**src/rtl/dram_multiport_arbiter.sv**
```systemverilog
// rtl/dram_multiport_arbiter.sv - round-robin arbiter serialising NUM_PORTS block requests onto one DRAM backend; optional watchdog under DRAM_ARB_TIMEOUT_EN
module dram_multiport_arbiter #(
    parameter int NUM_PORTS      = 2,
    parameter int ADDR_W         = 32,
    parameter int WORD_W         = 32,
    parameter int BLOCK_WORDS    = 4,
    parameter int TIMEOUT_CYCLES = 1024
) (
    input  logic                                     clk,
    input  logic                                     reset,
    input  logic [NUM_PORTS-1:0]                     port_request,
    input  logic [NUM_PORTS-1:0]                     port_we,
    input  logic [NUM_PORTS*ADDR_W-1:0]              port_address,
    input  logic [NUM_PORTS*BLOCK_WORDS*WORD_W-1:0]  port_write_data,
    output logic [NUM_PORTS*BLOCK_WORDS*WORD_W-1:0]  port_read_data,
    output logic [NUM_PORTS-1:0]                     port_acknowledge,
    output logic [NUM_PORTS-1:0]                     port_busy,
`ifdef DRAM_ARB_TIMEOUT_EN
    output logic [NUM_PORTS-1:0]                     port_error,
`endif
    output logic                                     dram_busy,
    output logic                                     mem_read_enable,
    output logic                                     mem_write_enable,
    output logic [ADDR_W-1:0]                        mem_address,
    output logic [BLOCK_WORDS*WORD_W-1:0]            mem_write_data,
    input  logic [BLOCK_WORDS*WORD_W-1:0]            mem_read_data,
    input  logic                                     mem_acknowledge
);
    localparam int BLK_W = BLOCK_WORDS * WORD_W;
    localparam int IDX_W = (NUM_PORTS > 1) ? $clog2(NUM_PORTS) : 1;

    typedef enum logic [1:0] {IDLE, BUSY, DONE} state_t;

    state_t               state;
    logic [IDX_W-1:0]     ptr;
    logic [IDX_W-1:0]     grant;
    logic [IDX_W-1:0]     next_grant;
    logic [IDX_W-1:0]     cand;
    logic                 found;
    logic [NUM_PORTS-1:0] lat_we;
    logic [ADDR_W-1:0]    lat_addr [NUM_PORTS];
    logic [BLK_W-1:0]     lat_data [NUM_PORTS];

`ifdef DRAM_ARB_TIMEOUT_EN
    localparam int CNT_W = $clog2(TIMEOUT_CYCLES) + 1;
    logic [CNT_W-1:0] wd_cnt;
`endif

    assign dram_busy = |port_busy;

    // Per-port request latch; busy clears only at the edge that ends that port's DONE cycle
    always_ff @(posedge clk or negedge reset) begin
        if (!reset) begin
            port_busy <= '0;
            lat_we    <= '0;
            for (int i = 0; i < NUM_PORTS; i++) begin
                lat_addr[i] <= '0;
                lat_data[i] <= '0;
            end
        end else begin
            for (int i = 0; i < NUM_PORTS; i++) begin
                if (port_request[i] && !port_busy[i]) begin
                    port_busy[i] <= 1'b1;
                    lat_we[i]    <= port_we[i];
                    lat_addr[i]  <= port_address[i*ADDR_W +: ADDR_W];
                    lat_data[i]  <= port_write_data[i*BLK_W +: BLK_W];
                end else if (state == DONE && int'(grant) == i) begin
                    port_busy[i] <= 1'b0;
                end
            end
        end
    end

    // Round-robin search: first busy port after the last granted one, wrapping
    always_comb begin
        found      = 1'b0;
        next_grant = ptr;
        cand       = ptr;
        for (int k = 1; k <= NUM_PORTS; k++) begin
            cand = IDX_W'((int'(ptr) + k) % NUM_PORTS);
            if (!found && port_busy[cand]) begin
                found      = 1'b1;
                next_grant = cand;
            end
        end
    end

    // Transfer FSM with registered backend controls, read-data capture and acknowledge pulse
    always_ff @(posedge clk or negedge reset) begin
        if (!reset) begin
            state            <= IDLE;
            ptr              <= IDX_W'(NUM_PORTS - 1);
            grant            <= '0;
            mem_read_enable  <= 1'b0;
            mem_write_enable <= 1'b0;
            mem_address      <= '0;
            mem_write_data   <= '0;
            port_read_data   <= '0;
            port_acknowledge <= '0;
`ifdef DRAM_ARB_TIMEOUT_EN
            port_error       <= '0;
            wd_cnt           <= '0;
`endif
        end else begin
            port_acknowledge <= '0;
`ifdef DRAM_ARB_TIMEOUT_EN
            port_error       <= '0;
`endif
            case (state)
                IDLE: begin
                    if (found) begin
                        grant            <= next_grant;
                        ptr              <= next_grant;
                        mem_address      <= lat_addr[next_grant];
                        mem_write_data   <= lat_data[next_grant];
                        mem_read_enable  <= !lat_we[next_grant];
                        mem_write_enable <= lat_we[next_grant];
`ifdef DRAM_ARB_TIMEOUT_EN
                        wd_cnt           <= '0;
`endif
                        state            <= BUSY;
                    end
                end
                BUSY: begin
                    if (mem_acknowledge) begin
                        mem_read_enable         <= 1'b0;
                        mem_write_enable        <= 1'b0;
                        port_acknowledge[grant] <= 1'b1;
                        if (!lat_we[grant]) begin
                            port_read_data[int'(grant)*BLK_W +: BLK_W] <= mem_read_data;
                        end
                        state <= DONE;
                    end
`ifdef DRAM_ARB_TIMEOUT_EN
                    else if (wd_cnt == CNT_W'(TIMEOUT_CYCLES - 1)) begin
                        mem_read_enable         <= 1'b0;
                        mem_write_enable        <= 1'b0;
                        port_acknowledge[grant] <= 1'b1;
                        port_error[grant]       <= 1'b1;
                        state                   <= DONE;
                    end else begin
                        wd_cnt <= wd_cnt + 1'b1;
                    end
`endif
                end
                DONE: begin
                    state <= IDLE;
                end
                default: begin
                    state <= IDLE;
                end
            endcase
        end
    end
endmodule

```
**config.mk**
```make
export PLATFORM = ihp-sg13g2
export DESIGN_NAME = dram_multiport_arbiter
export DESIGN_NICKNAME = d
export VERILOG_FILES = /design/src/rtl/dram_multiport_arbiter.sv
export SDC_FILE = /design/constraint.sdc
export NUM_CORES = 1
export LEC_CHECK = 0
export ABC_AREA = 1
export BUFFER_PORTS_ARGS = -buffer_cell sg13g2_buf_2
export CAP_MARGIN = 20
export CORE_AREA = 30 30 375 378
export CTS_CLUSTER_DIAMETER = 50
export CTS_CLUSTER_SIZE = 8
export DETAILED_ROUTE_END_ITERATION = 10
export DIE_AREA = 0 0 405 408
export GPL_TIMING_DRIVEN = 0
export PLACE_DENSITY = 0.77
export RECOVER_POWER = 25
export REMOVE_ABC_BUFFERS = 1
export SLEW_MARGIN = 25
export SYNTH_ARGS = -nofsm -noshare
export SYNTH_HDL_FRONTEND = slang
export SYNTH_SLANG_ARGS = --single-unit
```
**constraint.sdc**
```tcl
create_clock -name clk -period 2.55 [get_ports clk]
set_input_delay 0.765 -clock clk [delete_from_list [all_inputs] [get_ports clk]]
set_output_delay 0.765 -clock clk [all_outputs]
set_load 0.03 [all_outputs]
```
* After elaboration in Yosys (flattened, before gate mapping)
Cells that the tools add are included.
Widths: inputs -> output; s select.
** Word-level totals
- Register bits after elaboration :: 748
- Bits of input ports :: 455
** Cells by class
- Shift-type cells :: 2
- Add/sub/neg operators :: 3
- Eq/ne operators :: 4
- Bitwise operators :: 3
- Order comparisons :: 6
- Mux-type cells :: 35
- Reduce and logical (&&, ||, !) cells :: 19
** Operators by type and width (number)
- $mux 128 :: 3
- $bwmux 256 :: 1
- $shift 128x33->256 const A :: 1
- $shiftx 128x33->256 :: 1
- $mux 32 :: 3
- $neg 8->33 :: 1
- $mux 1 :: 20
- $lt 1x2->1 const B :: 4
- $mux 2 :: 4
- $logic_and 1x1->1 :: 6
- $reduce_and 3->1 :: 2
- $reduce_bool 2->1 :: 3
- $logic_not 1->1 :: 4
- $ne 2x2->1 const B :: 2
- $pmux 1 s2 :: 2
- $pmux 2 s2 :: 1
- $reduce_and 2->1 :: 2
- $add 1x1->1 const B :: 2
- $eq 2x1->1 const B :: 1
- $eq 2x2->1 const B :: 1
- $ge 2x2->1 const B :: 1
- $logic_not 2->1 :: 1
- $not 1->1 :: 2
- $not 1->2 :: 1
- other kinds (3) :: 3

* Depth between registers and ports, before layout
Gate-level depths: netlist of run 1.
- Depth after elaboration :: 12
- Mapped depth :: 9

* Worst setup path after synthesis of run 1
No wires, ideal clock.
- Kind :: input port to flip-flop
- Start point :: input port mem_acknowledge
- End point :: register port_read_data[100]
- Stages :: 8
- Arrival :: 1.434 ns
- Required time :: 2.430 ns
- Setup slack :: 0.996 ns
- Cells stage by stage :: nand3_1 nor2_2 buf_8 nand2_2 buf_16 buf_16 nand2_2 nand2_1
** On the way
- Longest elaborated chain between the ends :: 1
** Ends and longest elaborated chain
- start, declared :: line 27 : input logic mem_acknowledge
- $reduce_and 3->1 (no source line)
- end signal, assigned by index :: line 130 : port_read_data[int'(grant)*BLK_W +: BLK_W] <= mem_read_data;
- end, declared :: line 15 : output logic [NUM_PORTS*BLOCK_WORDS*WORD_W-1:0] port_read_data,
No other way between the ends.
A chain may end at the register's enable or synchronous reset.

* Worst setup path in the final report of run 1
- Start point :: input port mem_acknowledge
- End point :: register port_read_data[11]
The elaborated chain is that of the path after synthesis.

==> flow_summary.toml, run 1 <==
[outcome]
outcome = "finished with violations"
failed_checks = "fanout limit"

[power_and_ir_drop]
power_density_nw_per_um2 = 718
power.total_w = 0.0522
leakage_nw = 3530
vdd_drop_max_v = 0.0169

[logic_synthesis]
synth_cell_type_count = 18
synthCells = 2741
synth_area_per_cell_um2 = 21.5
synth_seq_area_share_pct = 62.1
synth-seq-cells = 748
syn_area_um2 = 59000
yosys_warnings = 1

[timing]
setup_viol = 0
max_slew_margin_pct = 87.5
holdWs_ns = 0.282
finalHoldViolations = 0
worst_pin_slew_ns = 0.315
min_period_over_period_pct = 97.2
rsz0062_at_grt = "false"
finalClockSkew_ns = 0.0153
fin_crit_ns = 2.48
timing.fmax_ghz = 0.403
setup_slack_ns = 0.0711
drv_fanout = 1
drv_slew = 0

[grt]
grt_max_degree = 17
grt_pass1_vias = 26600
grt_pass1_wl_um = 239000
antenna_found_initial = 4
grtUsageTotal_pct = 13.1
grt-ovfl-total = 0

[critical_path]
cp_data_arrival_time_ns = 2.70
cp-end-kind = "flip-flop"
cp_max_fo = 8
r2r_cells = 12
reg2reg_to = "port_read_data[11]"
worstSetupPathType = "in -> reg"
critPathRequiredTime_ns = 2.77
r2r_start = "state[0]"
worst_setup_path_start_kind = "input port"
r2r_slack_ns = 0.31
crit_end = "port_read_data[11]"
setup.worst_path.start = "mem_acknowledge"

[place]
hpwl_um = 140000
dpl_cell_area_um2 = 66500
port-buffer-count = 877
gp_congestion = 0.645
place_ws_ns = -0.576

[route]
drc = 0
ant_nets = 0
vias = 25700
drt-initial-drc-count = 1694
vias_per_cell = 6.36
routed_wl_um = 173000
wl_per_cell_um = 42.9
dr.pass1.iters = 5

[finish]
fin_nets = 4444
area_growth_pct = 23.3
layout_common_cells = "750 x buf_1, 748 x dfrbpq_1, 741 x nand3_1, 584 x buf_2, 442 x nand2_1"
drive_gt1_share_pct = 24.7
layout_commonest_cell = "buf_1"
fill_cells = 5872
design_area_um2 = 72700
diodes = 0

[hold_path]
min_from = "port_read_data[22]"
hold_class = "reg -> reg"

[clock_network]
cts_made_buffers = 128
cts_tree = "done"
cts_hold_buf = 0
root_buffer = "buf_16"
cts.repair.resized = 4
cts_sinks = 748
clock_latency_ns = 0.36
htree_levels = 4
cts.clk_slew.worst_paths_ns = 0.02
clockBufferDepth = 3
cts_setup_buffers = 0

[floorplan]
die_h_um = 408
floorplan.rows = 92
die_w_um = 405
tap_cells = 0
num_io_pins = 878
start_util_pct = 49.2
die-area_um2 = 165000
coreArea_um2 = 120000

[job]
maxCapViolCount = 0
[per-stage QoR]
stage / cells / utilization, % / setup TNS, ns
6_report: 4040 / 60.7 / 0
3_5_place_dp: 3859 / 55.5 / -27.59
2_1_floorplan: 2525 / - / -1930.00
3_3_place_gp: 3402 / 52.7 / -9575.04
5_1_grt: 4040 / 60.7 / 0
4_1_cts: 4040 / 61.1 / 0
[worst min-delay path by stage]
stage          slack (ns)                   to  depth (start not counted)
2_1_floorplan        0.29                  ptr                          2
3_3_place_gp         0.27  port_read_data[229]                          2
3_5_place_dp         0.28  port_read_data[202]                          2
4_1_cts              0.28  port_read_data[149]                          2
5_1_grt              0.29  port_read_data[107]                          2
6_report             0.28   port_read_data[22]                          2
[kinds of logic after synthesis]
logic type             after synthesis  share of synthesized area [%]
buffers and inverters              227                           6.40
and+or+nand+nor                   1438                           21.5
muxes                              320                           9.85
AOI/OAI and AO/OA                    8                          0.123
DFF                                748                           62.1
[per-layer routing]
metal,wire [um],track usage (%),vias to the layer above
Metal1,-,-,12500
Metal2,82200,29.4,12500
Metal3,86700,23.5,684
Metal4,4380,0.211,20
Metal5,202,0,-
[cell type report]
type	count	area, um2	area share [%]
clock buffer	147	6450	8.87
sequential	748	36600	50.4
timing repair buffer	1334	10700	14.8
multi-input combinational	1766	18600	25.5
inverter	11	61.7	0.0849
clock inverter	34	243	0.334
[synthesized netlist by cell type (all sizes together)]
master    n  area [um2]
mux2    320        5810
nor2b     2        18.1
nor2      9        72.6
o21ai     6        54.4
nor3      2        18.1
a21oi     2        18.1
nand3   741        6720
inv      11        61.7
buf     216        3710
dfrbpq  748       36600
nand2   684        5840
[sequential cells by signal, indices dropped and copies added, names as in the netlist, 2 cells and up]
signal            count
mem_write_data      128
lat_we                2
mem_address          32
lat_data            256
lat_addr             64
state                 2
port_busy             2
port_acknowledge      2
port_read_data      256
[report_power, final]
part           internal [W]  switching, W  total, W
registers            0.0236       0.00204    0.0256
clock network       0.00813       0.00387    0.0120
logic               0.00501       0.00953    0.0145
total                0.0367        0.0154    0.0522
[critical path: stages]
cell and delay [ns]:
buf_2 0.07, nand3_1 0.17, nor2_2 0.17, buf_1 0.18, buf_2 0.18, nand2_2 0.07
buf_1 0.19, buf_1 0.23, buf_2 0.21, buf_2 0.18, buf_2 0.18, nand2_2 0.06
nand2_1 0.05
No activity file was read; power rests on OpenSTA's default activity.
==> run 2: changes to the inputs <==
Clock period 2.55 ns to 2.3 ns, I/O delays scaled along.
==> run 2 against run 1 <==
Effect of this change: critical endpoint is now port_read_data[188]; count of clock-buffer cells in the layout unchanged; clock power up 11%; global-route usage about the same; final cell count about the same; total power up 11%; non-clock buffer count up 1; sequential share of layout area about the same; the flow still finishes with violations (fanout limit); combinational power up 11%; sequential power up 11%; register-to-register slack worse by 0.08 ns; routed wire length about the same; clock skew down 0.00070 ns.
==> flow_summary.toml, run 2 (synthesized netlist as in run 1, its figures left out) <==
[grt]
grt-ovfl-total = 0
grt_pass1_vias = 26600
antenna_found_initial = 4
grt_pass1_wl_um = 239000
grt_max_degree = 17
grtUsageTotal_pct = 13.1

[clock_network]
cts_made_buffers = 128
cts.clk_slew.worst_paths_ns = 0.02
clockBufferDepth = 3
cts_hold_buf = 0
cts_tree = "done"
clock_latency_ns = 0.36
htree_levels = 4
cts_sinks = 748
root_buffer = "buf_16"

[floorplan]
floorplan.rows = 92
start_util_pct = 49.2
die_w_um = 405
die-area_um2 = 165000
num_io_pins = 878
die_h_um = 408
coreArea_um2 = 120000
tap_cells = 0

[place]
hpwl_um = 140000
port-buffer-count = 877
place_inst = 3859
gp_congestion = 0.645

[finish]
top_regs = "lat_data x256, port_read_data x256, mem_write_data x128"
multi_input_area_um2 = 18600
fin_cells = 4041
diodes = 0
area_growth_pct = 23.3
fin_nets = 4445
layout_commonest_cell = "buf_1"
drive_gt1_share_pct = 24.7
seqCellArea_um2 = 36600
fill_cells = 5875
layout_common_cells = "749 x buf_1, 748 x dfrbpq_1, 741 x nand3_1, 585 x buf_2, 442 x nand2_1"

[timing]
max_slew_margin_pct = 87.2
finalHoldViolations = 0
min_period_over_period_pct = 97.3
rsz0062_at_grt = "false"
drv_fanout = 1
worst_pin_slew_ns = 0.321
timing.fmax_ghz = 0.447
finalClockSkew_ns = 0.0146
setup_viol = 0
fin_crit_ns = 2.24
drv_slew = 0

[route]
routed_wl_um = 173000
dr_wl_metal4_um = 4480
dr.pass1.iters = 5
vias_per_cell = 6.36
drc = 0
vias = 25700
dr_wl_metal3_um = 86500
drt-initial-drc-count = 1759
wl_per_cell_um = 42.9
ant_nets = 0
metal2_length_um = 82200

[critical_path]
cp_data_arrival_time_ns = 2.46
cp_num_buf_inv = 8
path_cells = "buf_2 -> nand3_1 -> nor2_2 -> buf_1 -> buf_2 -> nand2_2 -> buf_1 -> buf_1 -> buf_2 -> buf_2 -> buf_2 -> nand2_2 -> nand2_1"
crit_family = "buffers and inverters"
worst_setup_path_start_kind = "input port"
worstSetupPathType = "in -> reg"
cp-end-kind = "flip-flop"
cp_max_fo = 8
cpMaxStageDelayCell = "buf_1"
critPathRequiredTime_ns = 2.52
max_stage_delay_ns = 0.18
critPathMostFrequentCell = "buf_2"

[outcome]
failed_checks = "fanout limit"
outcome = "finished with violations"

[hold_path]
hold_class = "reg -> reg"

[power_and_ir_drop]
p_switching_w = 0.0171
vdd_drop_max_v = 0.0187
internal_power_w = 0.0407
leakage_nw = 3520
p_seq_share_pct = 49.1
comb_power_share_pct = 27.9
power_density_nw_per_um2 = 795
power.total_w = 0.0578
pwr-share-clk_pct = 23.0
p_sw_share_pct = 29.6

[job]
maxCapViolCount = 0
## run 2: cell count changes in the layout (fill, tap and decap cells not counted)
cell    before  now
buf_1      750  749
buf_2      584  585
buf_4        0    1
nor2_1       7    6
nor2_2       2    3
## run 2: repair_timing
item                       4_1_cts  5_1_grt
pin swaps                        0        0
setup buffers                    0        2
resized for setup                8        3
setup endpoints to repair       33       66
## run 2: path summary, 6_finish.rpt
check                                   start             endpoint  slack (ns)  depth (start not counted)
setup / recovery              mem_acknowledge  port_read_data[188]        0.06                         13
hold / removal             port_read_data[22]   port_read_data[22]        0.28                          2
setup reg to reg                     state[0]  port_read_data[188]        0.23                         12
hold reg to reg            port_read_data[22]   port_read_data[22]        0.28                          2
max in group asynchronous               reset        lat_data[231]        0.11                          7
min in group asynchronous               reset   port_read_data[98]        1.00                          3
## run 2: worst min-delay path, delay by kind of cell (launching register included)
kind             cells  cell delay, ns
flip-flops           1            0.18
AND/OR/NAND/NOR      2            0.07
## run 2: stage by stage
stage                     setup TNS [ns]  hold slack, ns  setup WS (ns)  cell area (um2)  utilization, %
after floorplan                 -2073.01           0.289          -4.52            55300               -
after global placement          -9849.04           0.274          -9.17            63200            52.7
after detailed placement          -64.35           0.277         -0.751            66500            55.5
after CTS                              0           0.285        0.00522            73200            61.1
after global routing                   0           0.291        0.00328            72700            60.7
final                                  0           0.282         0.0629            72700            60.7
## run 2: layer usage
layer   vias to the layer above  part of all wire [%]  global-route usage, %
Metal1                    12500                     -                      -
Metal2                    12500                    47                   29.4
Metal3                      664                    50                   23.5
Metal4                       27                   2.6                  0.211
Metal5                        -                  0.14                      0
## run 2: cell type report
| type | instances | share of cell area, % |
|---|---|---|
| clock inverter | 34 | 0.334 |
| timing repair buffer | 1335 | 14.8 |
| clock buffer | 147 | 8.87 |
| multi-input combinational | 1766 | 25.5 |
| sequential | 748 | 50.4 |
| inverter | 11 | 0.0848 |
## run 2: power groups by stage
stage               Clock [W]  Combinational [W]  Sequential, W
floorplan                   0            0.00744         0.0305
global placement            0             0.0155         0.0289
detailed placement          0             0.0165         0.0284
CTS                    0.0133             0.0166         0.0284
global route           0.0138             0.0173         0.0288
finish                 0.0133             0.0161         0.0284
==> run 3: changes to the inputs <==
Settings changed: PLACE_DENSITY 0.77 to 0.81.
==> run 3 against run 2 <==
Effect of this change: the flow still finishes with violations (fanout limit); largest power group unchanged; largest cell class unchanged; total power grew 0.16%; clock skew rose by 0.0026 ns; critical path type is now in -> async; design area is essentially flat.
==> flow_summary.toml, run 3 (synthesized netlist as in run 1, its figures left out) <==
[route]
vias_per_cell = 6.46
drt-initial-drc-count = 1912
drc = 0
dr.pass1.iters = 7
dr_wl_metal4_um = 6990
vias = 26100
ant_nets = 0
metal2_length_um = 84100
wl_per_cell_um = 44.2
dr_wl_metal3_um = 86700
routed_wl_um = 179000

[place]
port-buffer-count = 877
dpl_cell_area_um2 = 66600
hpwl_um = 144000
place_inst = 3865
gp_congestion = 0.654

[finish]
design_area_um2 = 72800
fin_nets = 4446
multi_input_area_um2 = 18600
drive_gt1_share_pct = 27.5
top_regs = "lat_data x256, port_read_data x256, mem_write_data x128"
fill_cells = 5751
seqCellArea_um2 = 36600
layout_common_cells = "748 x dfrbpq_1, 741 x nand3_1, 702 x buf_2, 637 x buf_1, 442 x nand2_1"
area_growth_pct = 23.4
fin_cells = 4046
layout_commonest_cell = "dfrbpq_1"

[timing]
worst_pin_slew_ns = 0.472
setup_viol = 0
fin_crit_ns = 2.24
drv_fanout = 2
drv_slew = 0
finalClockSkew_ns = 0.0172
max_slew_margin_pct = 81.2
finalHoldViolations = 0
min_period_over_period_pct = 97.3
rsz0062_at_grt = "false"
timing.fmax_ghz = 0.447

[clock_network]
clock_latency_ns = 0.36
cts_tree = "done"
cts_hold_buf = 0
clockBufferDepth = 3
cts_sinks = 748
htree_levels = 4
cts_setup_buffers = 0
cts.clk_slew.worst_paths_ns = 0.02
cts.repair.resized = 12
root_buffer = "buf_16"
cts_made_buffers = 125

[grt]
grt_pass1_wl_um = 245000
antenna_found_initial = 3
grt_pass1_vias = 27000
grt-ovfl-total = 0
grt_max_degree = 17
grtUsageTotal_pct = 13.5

[critical_path]
worst_setup_path_start_kind = "input port"
critPathRequiredTime_ns = 2.46
worstSetupPathType = "in -> async"
r2r_start = "state[0]"
reg2reg_to = "port_read_data[85]"
cp_data_arrival_time_ns = 2.40
setup.worst_path.start = "reset"
r2r_cells = 9
cp_max_fo = 11
cp-end-kind = "async pin"
r2r_slack_ns = 0.26

[floorplan]
floorplan.rows = 92
coreArea_um2 = 120000
die_w_um = 405
die_h_um = 408
num_io_pins = 878
start_util_pct = 49.2
tap_cells = 0
die-area_um2 = 165000

[hold_path]
hold_class = "reg -> reg"
whs_endpoint = "port_read_data[228]"
min_from = "port_read_data[228]"
worstHoldPathCells = 2

[outcome]
outcome = "finished with violations"
failed_checks = "fanout limit"

[power_and_ir_drop]
vdd_drop_max_v = 0.0137
power_density_nw_per_um2 = 796
leakage_nw = 3540

[job]
maxCapViolCount = 0
## run 3: cell count changes in the layout (fill, tap and decap cells not counted), sizes merged
cell,change
antennanp,+6
buf,-2
inv,+1
## run 3: cell type report
cell class | instances | share of cell area [%]
clock inverters | 35 | 0.344
multi-input cells | 1766 | 25.5
inverters | 11 | 0.0848
flip-flops and latches | 748 | 50.4
repair buffers | 1339 | 15.1
diodes | 6 | 0.0449
clock buffers | 141 | 8.58
## run 3: through the flow
stage	utilization, %	setup TNS, ns	hold WS [ns]	setup WS (ns)	power, W
floorplan	-	-2073.01	0.289	-4.52	0.0380
global placement	52.7	-9773.41	0.274	-9.36	0.0450
detailed placement	55.5	-64.95	0.277	-0.589	0.0450
CTS	61.0	0	0.284	0.0287	0.0581
global route	60.7	0	0.293	0.0359	0.0599
finish	60.7	0	0.282	0.0629	0.0579
## run 3: worst max path at each step
stage,endpoint,slack (ns),depth (start not counted)
floorplan,mem_read_enable,-4.52,5
global placement,mem_write_data[82],-9.36,5
detailed placement,port_read_data[35],-0.59,12
CTS,port_read_data[63],0.03,12
global route,port_read_data[203],0.04,12
finish,lat_data[105],0.06,7
## run 3: routing by layer
layer	vias to the layer above	track usage, %	part of all wire [%]
Metal1	12500	-	-
Metal2	12600	30.2	47
Metal3	941	23.6	49
Metal4	51	0.718	3.9
Metal5	-	0.122	0.54
## run 3: report_power, final
part	total, W	internal (W)	switching, W
sequential	0.0285	0.0261	0.00231
clock	0.0130	0.00874	0.00429
combinational	0.0164	0.00573	0.0107
## run 3: critical path: stages
cell and delay (ns):
buf_1 0.10, buf_1 0.40, buf_1 0.26, buf_1 0.22
buf_1 0.18, buf_1 0.26, buf_1 0.29
